### src/rtl/status_state_gen.sv
// Priority-encoded LED status generator: turns event pulses and the actuator
// busy level into a stable 2-bit status, stretched by tick-based hold timers.
//
// state    | meaning
// ---------+---------------------------------------------
// ST_IDLE  | nothing to report
// ST_LINK  | UART byte or command seen within LINK_TIMEOUT
// ST_BUSY  | actuator busy, or within BUSY_HOLD after it
// ST_FAULT | command error within FAULT_HOLD, not cleared
module status_state_gen #(
    parameter logic [15:0] TICK_DIV     = 16'd50000,
    parameter logic [11:0] LINK_TIMEOUT = 12'd2000,
    parameter logic [11:0] BUSY_HOLD    = 12'd200,
    parameter logic [11:0] FAULT_HOLD   = 12'd3000
) (
    input  logic       Clk,
    input  logic       Rst,
    input  logic       rx_activity,
    input  logic       cmd_ok,
    input  logic       cmd_err,
    input  logic       sw_busy,
    input  logic       clr_fault,
    output logic [1:0] state,
    output logic [7:0] fault_cnt,
    output logic       state_chg
);

    typedef enum logic [1:0] {
        ST_IDLE  = 2'd0,
        ST_LINK  = 2'd1,
        ST_BUSY  = 2'd2,
        ST_FAULT = 2'd3
    } state_t;

    localparam logic [15:0] PRESC_LAST = 16'(TICK_DIV - 16'd1);

    logic [15:0] prescaler;
    logic        tick;
    logic [11:0] link_tmr, link_tmr_nxt;
    logic [11:0] busy_tmr, busy_tmr_nxt;
    logic [11:0] fault_tmr, fault_tmr_nxt;
    logic [7:0]  fault_cnt_nxt;
    state_t      state_q, state_nxt;

    assign tick = (prescaler == PRESC_LAST);

    always_ff @(posedge Clk or posedge Rst) begin
        if (Rst) begin
            prescaler <= 16'd0;
        end else if (tick) begin
            prescaler <= 16'd0;
        end else begin
            prescaler <= prescaler + 16'd1;
        end
    end

    // Load always beats the tick decrement, so a retrigger never loses a count.
    always_comb begin
        link_tmr_nxt = link_tmr;
        if (rx_activity || cmd_ok || cmd_err) begin
            link_tmr_nxt = LINK_TIMEOUT;
        end else if (tick && (link_tmr != 12'd0)) begin
            link_tmr_nxt = link_tmr - 12'd1;
        end
    end

    always_comb begin
        busy_tmr_nxt = busy_tmr;
        if (sw_busy) begin
            busy_tmr_nxt = BUSY_HOLD;
        end else if (tick && (busy_tmr != 12'd0)) begin
            busy_tmr_nxt = busy_tmr - 12'd1;
        end
    end

    always_comb begin
        fault_tmr_nxt = fault_tmr;
        if (cmd_err) begin
            fault_tmr_nxt = FAULT_HOLD;
        end else if (clr_fault) begin
            fault_tmr_nxt = 12'd0;
        end else if (tick && (fault_tmr != 12'd0)) begin
            fault_tmr_nxt = fault_tmr - 12'd1;
        end
    end

    // A simultaneous error and clear leaves exactly the new error counted.
    always_comb begin
        fault_cnt_nxt = fault_cnt;
        if (cmd_err && clr_fault) begin
            fault_cnt_nxt = 8'd1;
        end else if (cmd_err) begin
            if (fault_cnt != 8'hFF) begin
                fault_cnt_nxt = fault_cnt + 8'd1;
            end
        end else if (clr_fault) begin
            fault_cnt_nxt = 8'd0;
        end
    end

    always_ff @(posedge Clk or posedge Rst) begin
        if (Rst) begin
            link_tmr  <= 12'd0;
            busy_tmr  <= 12'd0;
            fault_tmr <= 12'd0;
            fault_cnt <= 8'd0;
        end else begin
            link_tmr  <= link_tmr_nxt;
            busy_tmr  <= busy_tmr_nxt;
            fault_tmr <= fault_tmr_nxt;
            fault_cnt <= fault_cnt_nxt;
        end
    end

    // Next state looks at next-cycle timer values so events show with one cycle of latency.
    always_comb begin
        state_nxt = ST_IDLE;
        if (fault_tmr_nxt != 12'd0) begin
            state_nxt = ST_FAULT;
        end else if (sw_busy || (busy_tmr_nxt != 12'd0)) begin
            state_nxt = ST_BUSY;
        end else if (link_tmr_nxt != 12'd0) begin
            state_nxt = ST_LINK;
        end
    end

    always_ff @(posedge Clk or posedge Rst) begin
        if (Rst) begin
            state_q   <= ST_IDLE;
            state_chg <= 1'b0;
        end else begin
            state_q   <= state_nxt;
            state_chg <= (state_nxt != state_q);
        end
    end

    assign state = state_q;

endmodule

### config.mk
export PLATFORM = ihp-sg13g2
export DESIGN_NAME = status_state_gen
export DESIGN_NICKNAME = d
export VERILOG_FILES = /design/src/rtl/status_state_gen.sv
export SDC_FILE = /design/constraint.sdc
export NUM_CORES = 1
export LEC_CHECK = 0
export BUFFER_PORTS_ARGS = -buffer_cell sg13g2_buf_2
export CELL_PAD_IN_SITES_DETAIL_PLACEMENT = 1
export CELL_PAD_IN_SITES_GLOBAL_PLACEMENT = 1
export CORE_UTILIZATION = 25
export DETAILED_ROUTE_END_ITERATION = 12
export PLACE_DENSITY = 0.57
export RECOVER_POWER = 50
export SYNTH_ARGS = -nofsm -noshare
export SYNTH_HDL_FRONTEND = slang
export SYNTH_SLANG_ARGS = --single-unit
### constraint.sdc
create_clock -name Clk -period 3 [get_ports Clk]
set_clock_uncertainty 0.15 [all_clocks]
set_input_delay 0.75 -clock Clk [delete_from_list [all_inputs] [get_ports Clk]]
set_output_delay 0.75 -clock Clk [all_outputs]
set_load 0.01 [all_outputs]
Word level (Yosys, flattened, before mapping)

Index checks and enable logic that the tools add are counted.

Flip-flop bits (word level): 63
Latch bits: 0
RAM bits: 0
Bits in read-only memories: 0
Input port bits: 7
Output and inout bits: 11
Memories kept: 0

Add/sub/neg operators: 5
Multiply operators: 0
Div/mod/pow operators: 0
Order comparisons: 0
Equal/unequal tests: 4
Shifts and indexed selects: 0
Multiplexer cells: 15
Bitwise operators: 0
Reduce and logical (&&, ||, !) cells: 15

Operators with widths:

| kind                                                  | number |
|---|---|
| two-way mux 12 bit                                    | 7 |
| nonzero test 12 bit                                   | 6 |
| subtractor 12 x 1 -> 12 bit, second input constant    | 3 |
| two-way mux 8 bit                                     | 4 |
| adder 16 x 1 -> 16 bit, second input constant         | 1 |
| == test 16 bit, second input constant                 | 1 |
| two-way mux 16 bit                                    | 1 |
| adder 8 x 1 -> 8 bit, second input constant           | 1 |
| inequality test 8 bit, second input constant          | 1 |
| logical AND 1 bit                                     | 4 |
| two-way mux 2 bit                                     | 2 |
| logical OR 1 bit                                      | 3 |
| inequality test 3 x 1 -> 1 bit, second input constant | 1 |
| nonzero test 3 bit                                    | 1 |
| inequality test 2 bit                                 | 1 |
| AND reduction 2 bit                                   | 1 |
| two-way mux 1 bit                                     | 1 |

Longest topological paths before layout

Gate-level depths: netlist of the first run.

Depth after elaboration: 9
Depth in mapped cells: 10
Mapped depth without buffers: 8

Worst setup path before layout of the first run

Ideal clock, no wire load.

Path kind: input-to-reg
From: in cmd_err
To: reg state_chg
Library setup time: 0.120 ns
Data arrival time: 1.774 ns
Data required time: 2.730 ns
Path slack: 0.956 ns
Stages: 9
Path buffers: 1
Cells stage by stage: buf_1 -> inv_1 -> nand2_1 -> nor2_1 -> mux2_1 -> or4_1 -> a21oi_2 -> nand3b_1 -> and4_1

RTL lines:

| what                        | RTL line | source |
|---|---|---|
| from (decl)                 | 20       | `input logic cmd_err,` |
| two-way mux 12 bit          | 78       | `if (cmd_err) begin` |
| named net fault_tmr_nxt[10] | 41       | `logic [11:0] fault_tmr, fault_tmr_nxt;` |
| nonzero test 12 bit         | 118      | `if (fault_tmr_nxt != 12'd0) begin` |
| two-way mux 2 bit           | 118      |  |
| inequality test 2 bit       | 133      | `state_chg <= (state_nxt != state_q);` |
| to (signal assigned)        | 133      |  |
| to (decl)                   | 25       | `output logic state_chg` |

The timed path passes the listed nets, and every way through them passes these cells.
A chain may end at the register's enable or synchronous reset.

Worst setup path in the final report of the first run

From: reg prescaler[11]
To: reg state_chg

Cells in the longest elaborated chain, start to end: 9

RTL lines:

| what                                                  | RTL line | source |
|---|---|---|
| from (decl)                                           | 37       | `logic [15:0] prescaler;` |
| from (signal assigned)                                | 53       | `prescaler <= prescaler + 16'd1;` |
| == test 16 bit (*)                                    | 45       | `assign tick = (prescaler == PRESC_LAST);` |
| logical AND 1 bit (on tied branches)                  | 62, 71   |  |
| two-way mux 12 bit (on tied branches)                 | 62, 71   |  |
| two-way mux 12 bit (on tied branches)                 | 60, 69   |  |
| nonzero test 12 bit (on tied branches)                | 122, 120 |  |
| two-way mux 1 bit or logical OR 1 bit (tied branches) | 122, 120 |  |
| two-way mux 2 bit                                     | 120      | `end else if (sw_busy \|\| (busy_tmr_nxt != 12'd0)) begin` |
| two-way mux 2 bit (*)                                 | 118      |  |
| inequality test 2 bit (*)                             | 133      |  |

Mark *: on every way between the ends. The rest lies on a longest branch, timed or not.

==> results of run 1 <==
metal layers:
layer,vias up,share of wire [%]
Metal5,-,0
Metal4,0,1.2
Metal3,23,46
Metal2,1324,53
Metal1,1453,-
worst max-delay path: cells and delay by family (launching register included):
family | cells | cell delay, ns
mux | 1 | 0.19
simple gates | 7 | 1.41
flops | 1 | 0.21
buf+inv | 1 | 0.20
sequential cells by signal, indices dropped and copies added (netlist names):
register / cells
fault_cnt: 8
link_tmr: 12
prescaler: 16
state: 2
fault_tmr: 12
state_chg: 1
busy_tmr: 12
through the flow:
step,hold WS (ns),instances
global route,0.178,418
CTS,0.150,418
floorplan,0.119,375
finish,0.146,418
detailed placement,0.143,400
global placement,0.129,400
area by class of cell:
type,instances,area [um^2]
fill,1732,17200
clock inverter,1,5.44
timing repair buffer,34,270
sequential,63,3090
clock buffer,17,749
inverter,20,109
multi-input combinational,283,2950
path summary, 6_finish.rpt:
| kind | from | to | slack, ns | cells past startpoint |
|---|---|---|---|---|
| worst max-delay path | prescaler[11] | state_chg | 0.73 | 9 |
| worst min-delay path | prescaler[3] | prescaler[3] | 0.15 | 1 |
| worst max register to register | prescaler[11] | state_chg | 0.73 | 9 |
| worst min register to register | prescaler[3] | prescaler[3] | 0.15 | 1 |
| max in group asynchronous | Rst | prescaler[15] | 1.51 | 4 |
| min in group asynchronous | Rst | fault_tmr[3] | 0.68 | 2 |
power by group:
part           switching, uW  internal [uW]
Clock                    311            797
Sequential              6.85           1120
Combinational           31.7           17.0
cell usage in the layout, fill, tap and decap left out, drive strengths merged:
| cell | synthesis | final |
|---|---|---|
| nor2b | 10 | 10 |
| a221oi | 1 | 1 |
| buf | 9 | 51 |
| nor2 | 49 | 49 |
| a22oi | 1 | 1 |
| and3 | 6 | 6 |
| nand3 | 19 | 19 |
| nand3b | 4 | 4 |
| o21ai | 13 | 13 |
| dfrbpq | 63 | 63 |
| a21oi | 16 | 16 |
| or4 | 8 | 8 |
| nor3 | 24 | 24 |
| nand2b | 4 | 4 |
| xnor2 | 21 | 21 |
| nand2 | 23 | 23 |
| mux2 | 8 | 8 |
| or2 | 11 | 11 |
| nand4 | 19 | 19 |
| and2 | 6 | 6 |
| and4 | 4 | 4 |
| xor2 | 12 | 12 |
| inv | 20 | 21 |
| nor4 | 17 | 17 |
| or3 | 6 | 6 |
| a21o | 1 | 1 |
logic make-up (layout without fill, tap and decap cells):
logic type / after synthesis / count (layout) / share of synthesized area [%]
DFF: 63 / 63 / 49.7
and+or+nand+nor: 210 / 210 / 32.5
xor gates and xnor gates: 33 / 33 / 7.71
buffers and inverters: 29 / 72 / 2.89
muxes: 8 / 8 / 2.34
AOI/OAI and AO/OA: 32 / 32 / 4.93
==> impl_metrics.env, run 1 <==
export IMPL_run_status="finished, violations left"
export IMPL_violations="fanout limit"
export IMPL_fp_row_count=41
export IMPL_synth_cell_area_mm2=0.00621
export IMPL_grt_max_degree=17
export IMPL_hold_path_class="register to register"
export IMPL_antenna_found_initial=0
export IMPL_rsz0062_at_grt="no"
export IMPL_cp_start_kind="register"
export IMPL_slew_headroom_pct=80.8
export IMPL_drv_fanout=1
export IMPL_yosysMostFrequentCell="dfrbpq_1"
export IMPL_maxCapViolCount=0
export IMPL_synthFlopType="dfrbpq_1"
export IMPL_cts_resized=0
export IMPL_fin_crit_sh_pct=75.8
export IMPL_root_buffer="buf_8"
export IMPL_grt_pass1_wl_um=18700
export IMPL_synth_seq_cells=63
export IMPL_avgSynthCellArea_um2=16.6
export IMPL_cpMostUsedCell="nand4_1"
export IMPL_cts_made_buffers=17
export IMPL_fmax_ghz=0.440
export IMPL_gp_congestion=0.476
export IMPL_wl_metal2_um=6100
export IMPL_drt_pass1_iter_count=4
export IMPL_powerDensity_mw_per_mm2=318
export IMPL_start_util_pct=25.5
export IMPL_die_h_um=193
export IMPL_path_clk_slew_ns=0.03
export IMPL_drive_gt1_share_pct=9.33
export IMPL_timing_setup_tns_ns=0
export IMPL_cts_tree="built"
export IMPL_crit_fanout=8
export IMPL_fin_area_mm2=0.00717
export IMPL_slowest_stage="nor4_2"
export IMPL_fin_util_pct=29.5
export IMPL_yosysTopAreaCell="dfrbpq_1"
export IMPL_metal4_length_um=138
export IMPL_synth_seq_area_share_pct=49.7
export IMPL_finalNetCount=426
export IMPL_syn_instance_count=375
export IMPL_clk_path_buf_depth=2
export IMPL_placed_area_mm2=0.00642
export IMPL_cts_max_level=4
export IMPL_crit_path_end_kind="register"
export IMPL_avgRoutedWirePerCell_um=27.6
export IMPL_critPathKind="register to register"
export IMPL_cts_setup_buffers=0
export IMPL_setup_viol=0
export IMPL_use_metal2_pct=10.6
export IMPL_synth_commonest_cells="dfrbpq_1, nor2_1, nor3_1, nand2_1, xnor2_1"
export IMPL_drc=0
export IMPL_io_buffer_count=17
export IMPL_floorplan_die_width_um=193
export IMPL_area_growth_pct=15.4
export IMPL_metal3WireLength_um=5320
export IMPL_use_metal4_pct=0
export IMPL_place_ws_ns=0.661
export IMPL_die_area_mm2=0.0371
export IMPL_ys_types=32
export IMPL_grt_total_usage_pct=4.42
export IMPL_core_area_mm2=0.0243
export IMPL_postCtsHoldBufs=0
export IMPL_max_vdd_ir_drop_v=0.00366
export IMPL_viasPerCell=6.70
export IMPL_p_total_uw=2280
export IMPL_clock_latency_ns=0.29
export IMPL_drtIter0Drc=111
export IMPL_crit_chain="or2_1 > nor4_2 > buf_1 > nand4_1 > mux2_1 > nand4_1 > nor4_2 > nand4_1 > and4_1"
export IMPL_p_leak_uw=1.08
export IMPL_use_metal3_pct=7.39
export IMPL_busiest_layer="Metal2"
export IMPL_postRouteWirelength_um=11600
export IMPL_synth_nets=382
export IMPL_pin_count=18
export IMPL_dp_hpwl_um=8630
export IMPL_cts_sinks=63
export IMPL_grt_pass1_vias=3009
export IMPL_postRouteAntennaNets=0
export IMPL_vias=2800
export IMPL_fin_ws_ns=0.727
export IMPL_tap_cells=0
export IMPL_fin_crit_ns=2.27
export IMPL_critical_path_required_ns=3.03
export IMPL_grt_ovfl_total=0
export IMPL_ys_warn_count=1
export IMPL_slew_violations=0
export IMPL_diodes=0
export IMPL_synth_area_leaders="dfrbpq_1, nor2_1, xnor2_1"
export IMPL_max_slew_worst_pin_slew_ns=0.481
export IMPL_synth_top_cell_area_share_pct=49.7
export IMPL_crit_arrival_ns=2.30
export IMPL_final_hold_viol_count=0
export IMPL_crit_path_max_incr_delay_ns=0.40
Power figures use the tool's default switching activity.
==> inputs of run 2 (changes only) <==
==> constraint.sdc (replaced) <==
create_clock -name Clk -period 2.3 [get_ports Clk]
set_clock_uncertainty 0.15 [all_clocks]
set_input_delay 0.575 -clock Clk [delete_from_list [all_inputs] [get_ports Clk]]
set_output_delay 0.575 -clock Clk [all_outputs]
set_load 0.01 [all_outputs]
==> run 2 against run 1 <==
The run still ends with fanout limit unresolved. Global-route usage increased by 0.16 points. Count of clock-buffer cells in the layout unchanged. Hold slack about the same. Sequential power increased by 31%. Via count increased by 1.2%. Maximum frequency increased by 6.8%. First-iteration DRC count increased by 0.90%. Non-clock buffer count increased by 5. Total power increased by 31%. Register-to-register slack got worse by 0.56 ns. Routed wire length increased by 2.8%. Final cell count increased by 1.2%. Critical path type unchanged.
==> impl_metrics.env, run 2 (synthesized netlist as in run 1, its figures left out) <==
export IMPL_drc=0
export IMPL_slowest_stage="nor4_1"
export IMPL_p_leak_uw=1.07
export IMPL_mostFrequentLayoutCells="dfrbpq_1, nor2_1, nor3_1"
export IMPL_root_buffer="buf_8"
export IMPL_crit_fanout=6
export IMPL_crit_arrival_ns=2.15
export IMPL_finalNetCount=431
export IMPL_antenna_found_initial=0
export IMPL_vias=2833
export IMPL_timing_setup_tns_ns=0
export IMPL_crit_path_end_kind="register"
export IMPL_p_switching_uw=459
export IMPL_cpMostUsedCell="nor4_1"
export IMPL_fin_crit_sh_pct=92.6
export IMPL_cts_tree="built"
export IMPL_max_slew_worst_pin_slew_ns=0.415
export IMPL_fin_ws_ns=0.171
export IMPL_core_area_mm2=0.0243
export IMPL_fin_util_pct=29.7
export IMPL_top_register="prescaler"
export IMPL_drt_pass1_iter_count=4
export IMPL_path_buf_inv=0
export IMPL_crit_chain="nor4_1 > nand2_1 > nor4_1 > mux2_1 > or4_1 > a21oi_2 > nand3b_1 > and4_1"
export IMPL_fp_row_count=41
export IMPL_grt_ovfl_total=0
export IMPL_crit_path_max_incr_delay_ns=0.39
export IMPL_largest_reg_flops=16
export IMPL_cts_made_buffers=17
export IMPL_cts_setup_buffers=0
export IMPL_place_ws_ns=0.152
export IMPL_final_common_cell="dfrbpq_1"
export IMPL_cp_start_kind="register"
export IMPL_cts_max_level=4
export IMPL_sw_frac_of_total_pct=15.4
export IMPL_critPathKind="register to register"
export IMPL_grt_max_degree=17
export IMPL_p_comb_share_pct=2.2
export IMPL_clockPowerShare_pct=48.6
export IMPL_run_status="finished, violations left"
export IMPL_die_h_um=193
export IMPL_viasPerCell=6.70
export IMPL_critical_path_required_ns=2.33
export IMPL_hold_path_class="register to register"
export IMPL_cpLargestDelayFamily="simple AND/OR/NAND/NOR gates"
export IMPL_diodes=0
export IMPL_drtIter0Drc=112
export IMPL_area_growth_pct=16.1
export IMPL_tap_cells=0
export IMPL_grt_pass1_wl_um=19500
export IMPL_violations="fanout limit"
export IMPL_intPower_uw=2520
export IMPL_io_buffer_count=17
export IMPL_cts_resized=0
export IMPL_drive_gt1_share_pct=10.4
export IMPL_fmax_ghz=0.470
export IMPL_clock_latency_ns=0.29
export IMPL_gp_congestion=0.474
export IMPL_grt_total_usage_pct=4.59
export IMPL_floorplan_die_width_um=193
export IMPL_slew_violations=0
export IMPL_drv_fanout=1
export IMPL_path_clk_slew_ns=0.03
export IMPL_final_hold_viol_count=0
export IMPL_powerDensity_mw_per_mm2=413
export IMPL_avgRoutedWirePerCell_um=28.1
export IMPL_die_area_mm2=0.0371
export IMPL_setup_viol=0
export IMPL_rsz0062_at_grt="no"
export IMPL_max_vdd_ir_drop_v=0.00859
export IMPL_power_frac_seq_pct=49.2
export IMPL_cts_sinks=63
export IMPL_postCtsHoldBufs=0
export IMPL_start_util_pct=25.5
export IMPL_pin_count=18
export IMPL_maxCapViolCount=0
export IMPL_clk_path_buf_depth=2
export IMPL_slew_headroom_pct=83.5
export IMPL_fin_crit_ns=2.13
export IMPL_dp_hpwl_um=8880
export IMPL_grt_pass1_vias=3122
export IMPL_postRouteWirelength_um=11900
export IMPL_postRouteAntennaNets=0
[run 2: power by group through the flow]
stage | Combinational (uW) | Clock [uW] | Sequential [uW]
finish | 64.4 | 1450 | 1470
global route | 74.0 | 1510 | 1470
CTS | 68.4 | 1470 | 1470
detailed placement | 68.2 | 0 | 1480
global placement | 67.3 | 0 | 1480
floorplan | 38.3 | 0 | 1480
[run 2: worst paths after layout]
check,from,end,slack (ns),depth (start not counted)
max,fault_tmr[2],state_chg,0.17,8
min reg2reg,prescaler[3],prescaler[3],0.15,1
max reg2reg,fault_tmr[2],state_chg,0.17,8
min,prescaler[3],prescaler[3],0.15,1
max in group asynchronous,Rst,fault_cnt[7],0.94,4
min in group asynchronous,Rst,link_tmr[4],0.50,2
[run 2: final cells by class]
cell class	count	area [um^2]
multi-input cells	283	2950
clock inverters	1	5.44
inverters	20	109
repair buffers	39	316
clock buffers	17	749
fillers	1732	17100
flip-flops and latches	63	3090
[run 2: through the flow]
| step | power, uW | cell area, um^2 | hold slack (ns) | std cells |
|---|---|---|---|---|
| floorplan | 1520 | 6210 | 0.119 | 375 |
| detailed placement | 1550 | 6480 | 0.141 | 405 |
| CTS | 3010 | 7230 | 0.150 | 423 |
| global route | 3050 | 7210 | 0.169 | 423 |
| finish | 2980 | 7210 | 0.145 | 423 |
| global placement | 1550 | 6480 | 0.141 | 405 |
[run 2: routing by layer]
layer / GRT usage, % / wire [um] / vias to the layer above
Metal4: 0 / 82 / 0
Metal2: 10.9 / 6250 / 1344
Metal5: 0 / 0 / -
Metal1: - / - / 1467
Metal3: 7.73 / 5540 / 22
==> inputs of run 3 (changes only) <==
==> constraint.sdc (replaced) <==
create_clock -name Clk -period 2.3 [get_ports Clk]
set_clock_uncertainty 0.15 [all_clocks]
set_input_delay 0.69 -clock Clk [delete_from_list [all_inputs] [get_ports Clk]]
set_output_delay 0.69 -clock Clk [all_outputs]
set_load 0.01 [all_outputs]
==> run 3 against run 2 <==
The run still ends with fanout limit unresolved. Sequential share of layout area shrank 0.35 points. First-iteration DRC count grew 51%. Maximum frequency grew 0.34%. Critical path type unchanged. Critical endpoint unchanged. Largest cell class unchanged. Highest routed layer unchanged.
==> impl_metrics.env, run 3 (synthesized netlist as in run 1, its figures left out) <==
export IMPL_pin_count=18
export IMPL_avgRoutedWirePerCell_um=27.7
export IMPL_fill_cells=1748
export IMPL_fp_row_count=41
export IMPL_floorplan_die_width_um=193
export IMPL_grt_pass1_vias=3100
export IMPL_clk_path_buf_depth=2
export IMPL_grt_pass1_wl_um=19700
export IMPL_postRouteWirelength_um=11900
export IMPL_final_common_cell="dfrbpq_1"
export IMPL_grt_max_degree=17
export IMPL_run_status="finished, violations left"
export IMPL_cts_tree="built"
export IMPL_sw_frac_of_total_pct=15.1
export IMPL_top_layer_used="Metal4"
export IMPL_drc=0
export IMPL_cp_start_kind="register"
export IMPL_grt_total_usage_pct=4.59
export IMPL_fin_util_pct=29.9
export IMPL_violations="fanout limit"
export IMPL_powerDensity_mw_per_mm2=408
export IMPL_drive_gt1_share_pct=10.4
export IMPL_die_h_um=193
export IMPL_gp_congestion=0.473
export IMPL_drv_fanout=1
export IMPL_p_switching_uw=449
export IMPL_viasPerCell=6.57
export IMPL_largest_reg_flops=16
export IMPL_max_vdd_ir_drop_v=0.00351
export IMPL_mostFrequentLayoutCells="dfrbpq_1, nor2_1, buf_1"
export IMPL_slew_headroom_pct=87.2
export IMPL_die_area_mm2=0.0371
export IMPL_hold_slack_ns=0.150
export IMPL_crit_fanout=8
export IMPL_cts_max_level=4
export IMPL_tap_cells=0
export IMPL_top_register="prescaler"
export IMPL_power_frac_seq_pct=49.4
export IMPL_fin_crit_sh_pct=92.2
export IMPL_timing_setup_tns_ns=0
export IMPL_intPower_uw=2520
export IMPL_core_area_mm2=0.0243
export IMPL_slew_violations=0
export IMPL_critPathKind="register to register"
export IMPL_metal3WireLength_um=5350
export IMPL_max_slew_worst_pin_slew_ns=0.320
export IMPL_crit_arrival_ns=2.14
export IMPL_final_hold_viol_count=0
export IMPL_wl_metal2_um=6340
export IMPL_drtIter0Drc=169
export IMPL_crit_path_end_kind="register"
export IMPL_fmax_ghz=0.471
export IMPL_rsz0062_at_grt="no"
export IMPL_hold_path_class="register to register"
export IMPL_cts_made_buffers=17
export IMPL_critical_path_required_ns=2.32
export IMPL_maxCapViolCount=0
export IMPL_grt_ovfl_total=0
export IMPL_p_comb_share_pct=2.2
export IMPL_setup_viol=0
export IMPL_dp_hpwl_um=8990
export IMPL_p_leak_uw=1.06
export IMPL_area_growth_pct=17.1
export IMPL_finalNetCount=439
export IMPL_clockPowerShare_pct=48.4
export IMPL_postRouteAntennaNets=0
export IMPL_metal4_length_um=231
export IMPL_diodes=0
export IMPL_postCtsHoldBufs=0
export IMPL_path_clk_slew_ns=0.03
export IMPL_io_buffer_count=17
export IMPL_antenna_found_initial=0
export IMPL_fin_crit_ns=2.12
export IMPL_cts_sinks=63
export IMPL_clock_latency_ns=0.29
export IMPL_root_buffer="buf_8"
export IMPL_drt_pass1_iter_count=4
export IMPL_vias=2831
export IMPL_start_util_pct=25.5
run 3: cell types whose count changed in the layout (fill, tap and decap cells not counted), sizes merged:
cell and change:
buf +8
run 3: per-layer routing:
| metal | up-vias | track usage [%] |
|---|---|---|
| Metal5 | - | 0 |
| Metal4 | 0 | 0 |
| Metal3 | 35 | 7.52 |
| Metal2 | 1310 | 11.2 |
| Metal1 | 1486 | - |
run 3: area by class of cell:
type	count	area (um^2)	share of cell area, %
multi-input combinational	283	2950	40.6
timing repair buffer	47	374	5.14
clock buffer	17	749	10.3
sequential	63	3090	42.4
clock inverter	1	5.44	0.0748
inverter	20	109	1.50
run 3: power groups by stage:
stage	clock [uW]	combinational, uW	sequential, uW
2_1_floorplan	0	38.3	1480
3_3_place_gp	0	67.4	1480
3_5_place_dp	0	67.7	1480
4_1_cts	1460	68.2	1470
5_1_grt	1510	75.2	1470
6_report	1440	66.4	1470
run 3: what timing repair did:
action,CTS,global route
setup endpoints to repair,0,1
gates resized for setup,0,1
setup buffers,0,0
run 3: critical path: stages, from the launching register on:
cell	delay, ns
dfrbpq_1	0.23
nor4_1	0.24
nand3_1	0.17
buf_2	0.18
nor4_1	0.21
mux2_1	0.22
or4_1	0.21
a21oi_2	0.14
nand3b_1	0.11
and4_1	0.15
run 3: path summary, 6_finish.rpt:
path	end	start	cells past startpoint	slack [ns]
hold / removal	prescaler[3]	prescaler[3]	1	0.15
hold reg to reg	prescaler[3]	prescaler[3]	1	0.15
max in group asynchronous	prescaler[4]	Rst	4	0.98
setup / recovery	state_chg	prescaler[4]	9	0.18
setup reg to reg	state_chg	prescaler[4]	9	0.18
min in group asynchronous	link_tmr[8]	Rst	3	0.70
run 3: metrics by stage:
stage	instances	instance area, um^2	setup WS, ns	total power, uW
final	431	7270	0.178	2970
after global routing	431	7270	0.0359	3050
after CTS	431	7270	0.164	3000
after detailed placement	413	6520	0.191	1550
after global placement	413	6520	0.172	1550
after floorplan	375	6210	0.148	1520
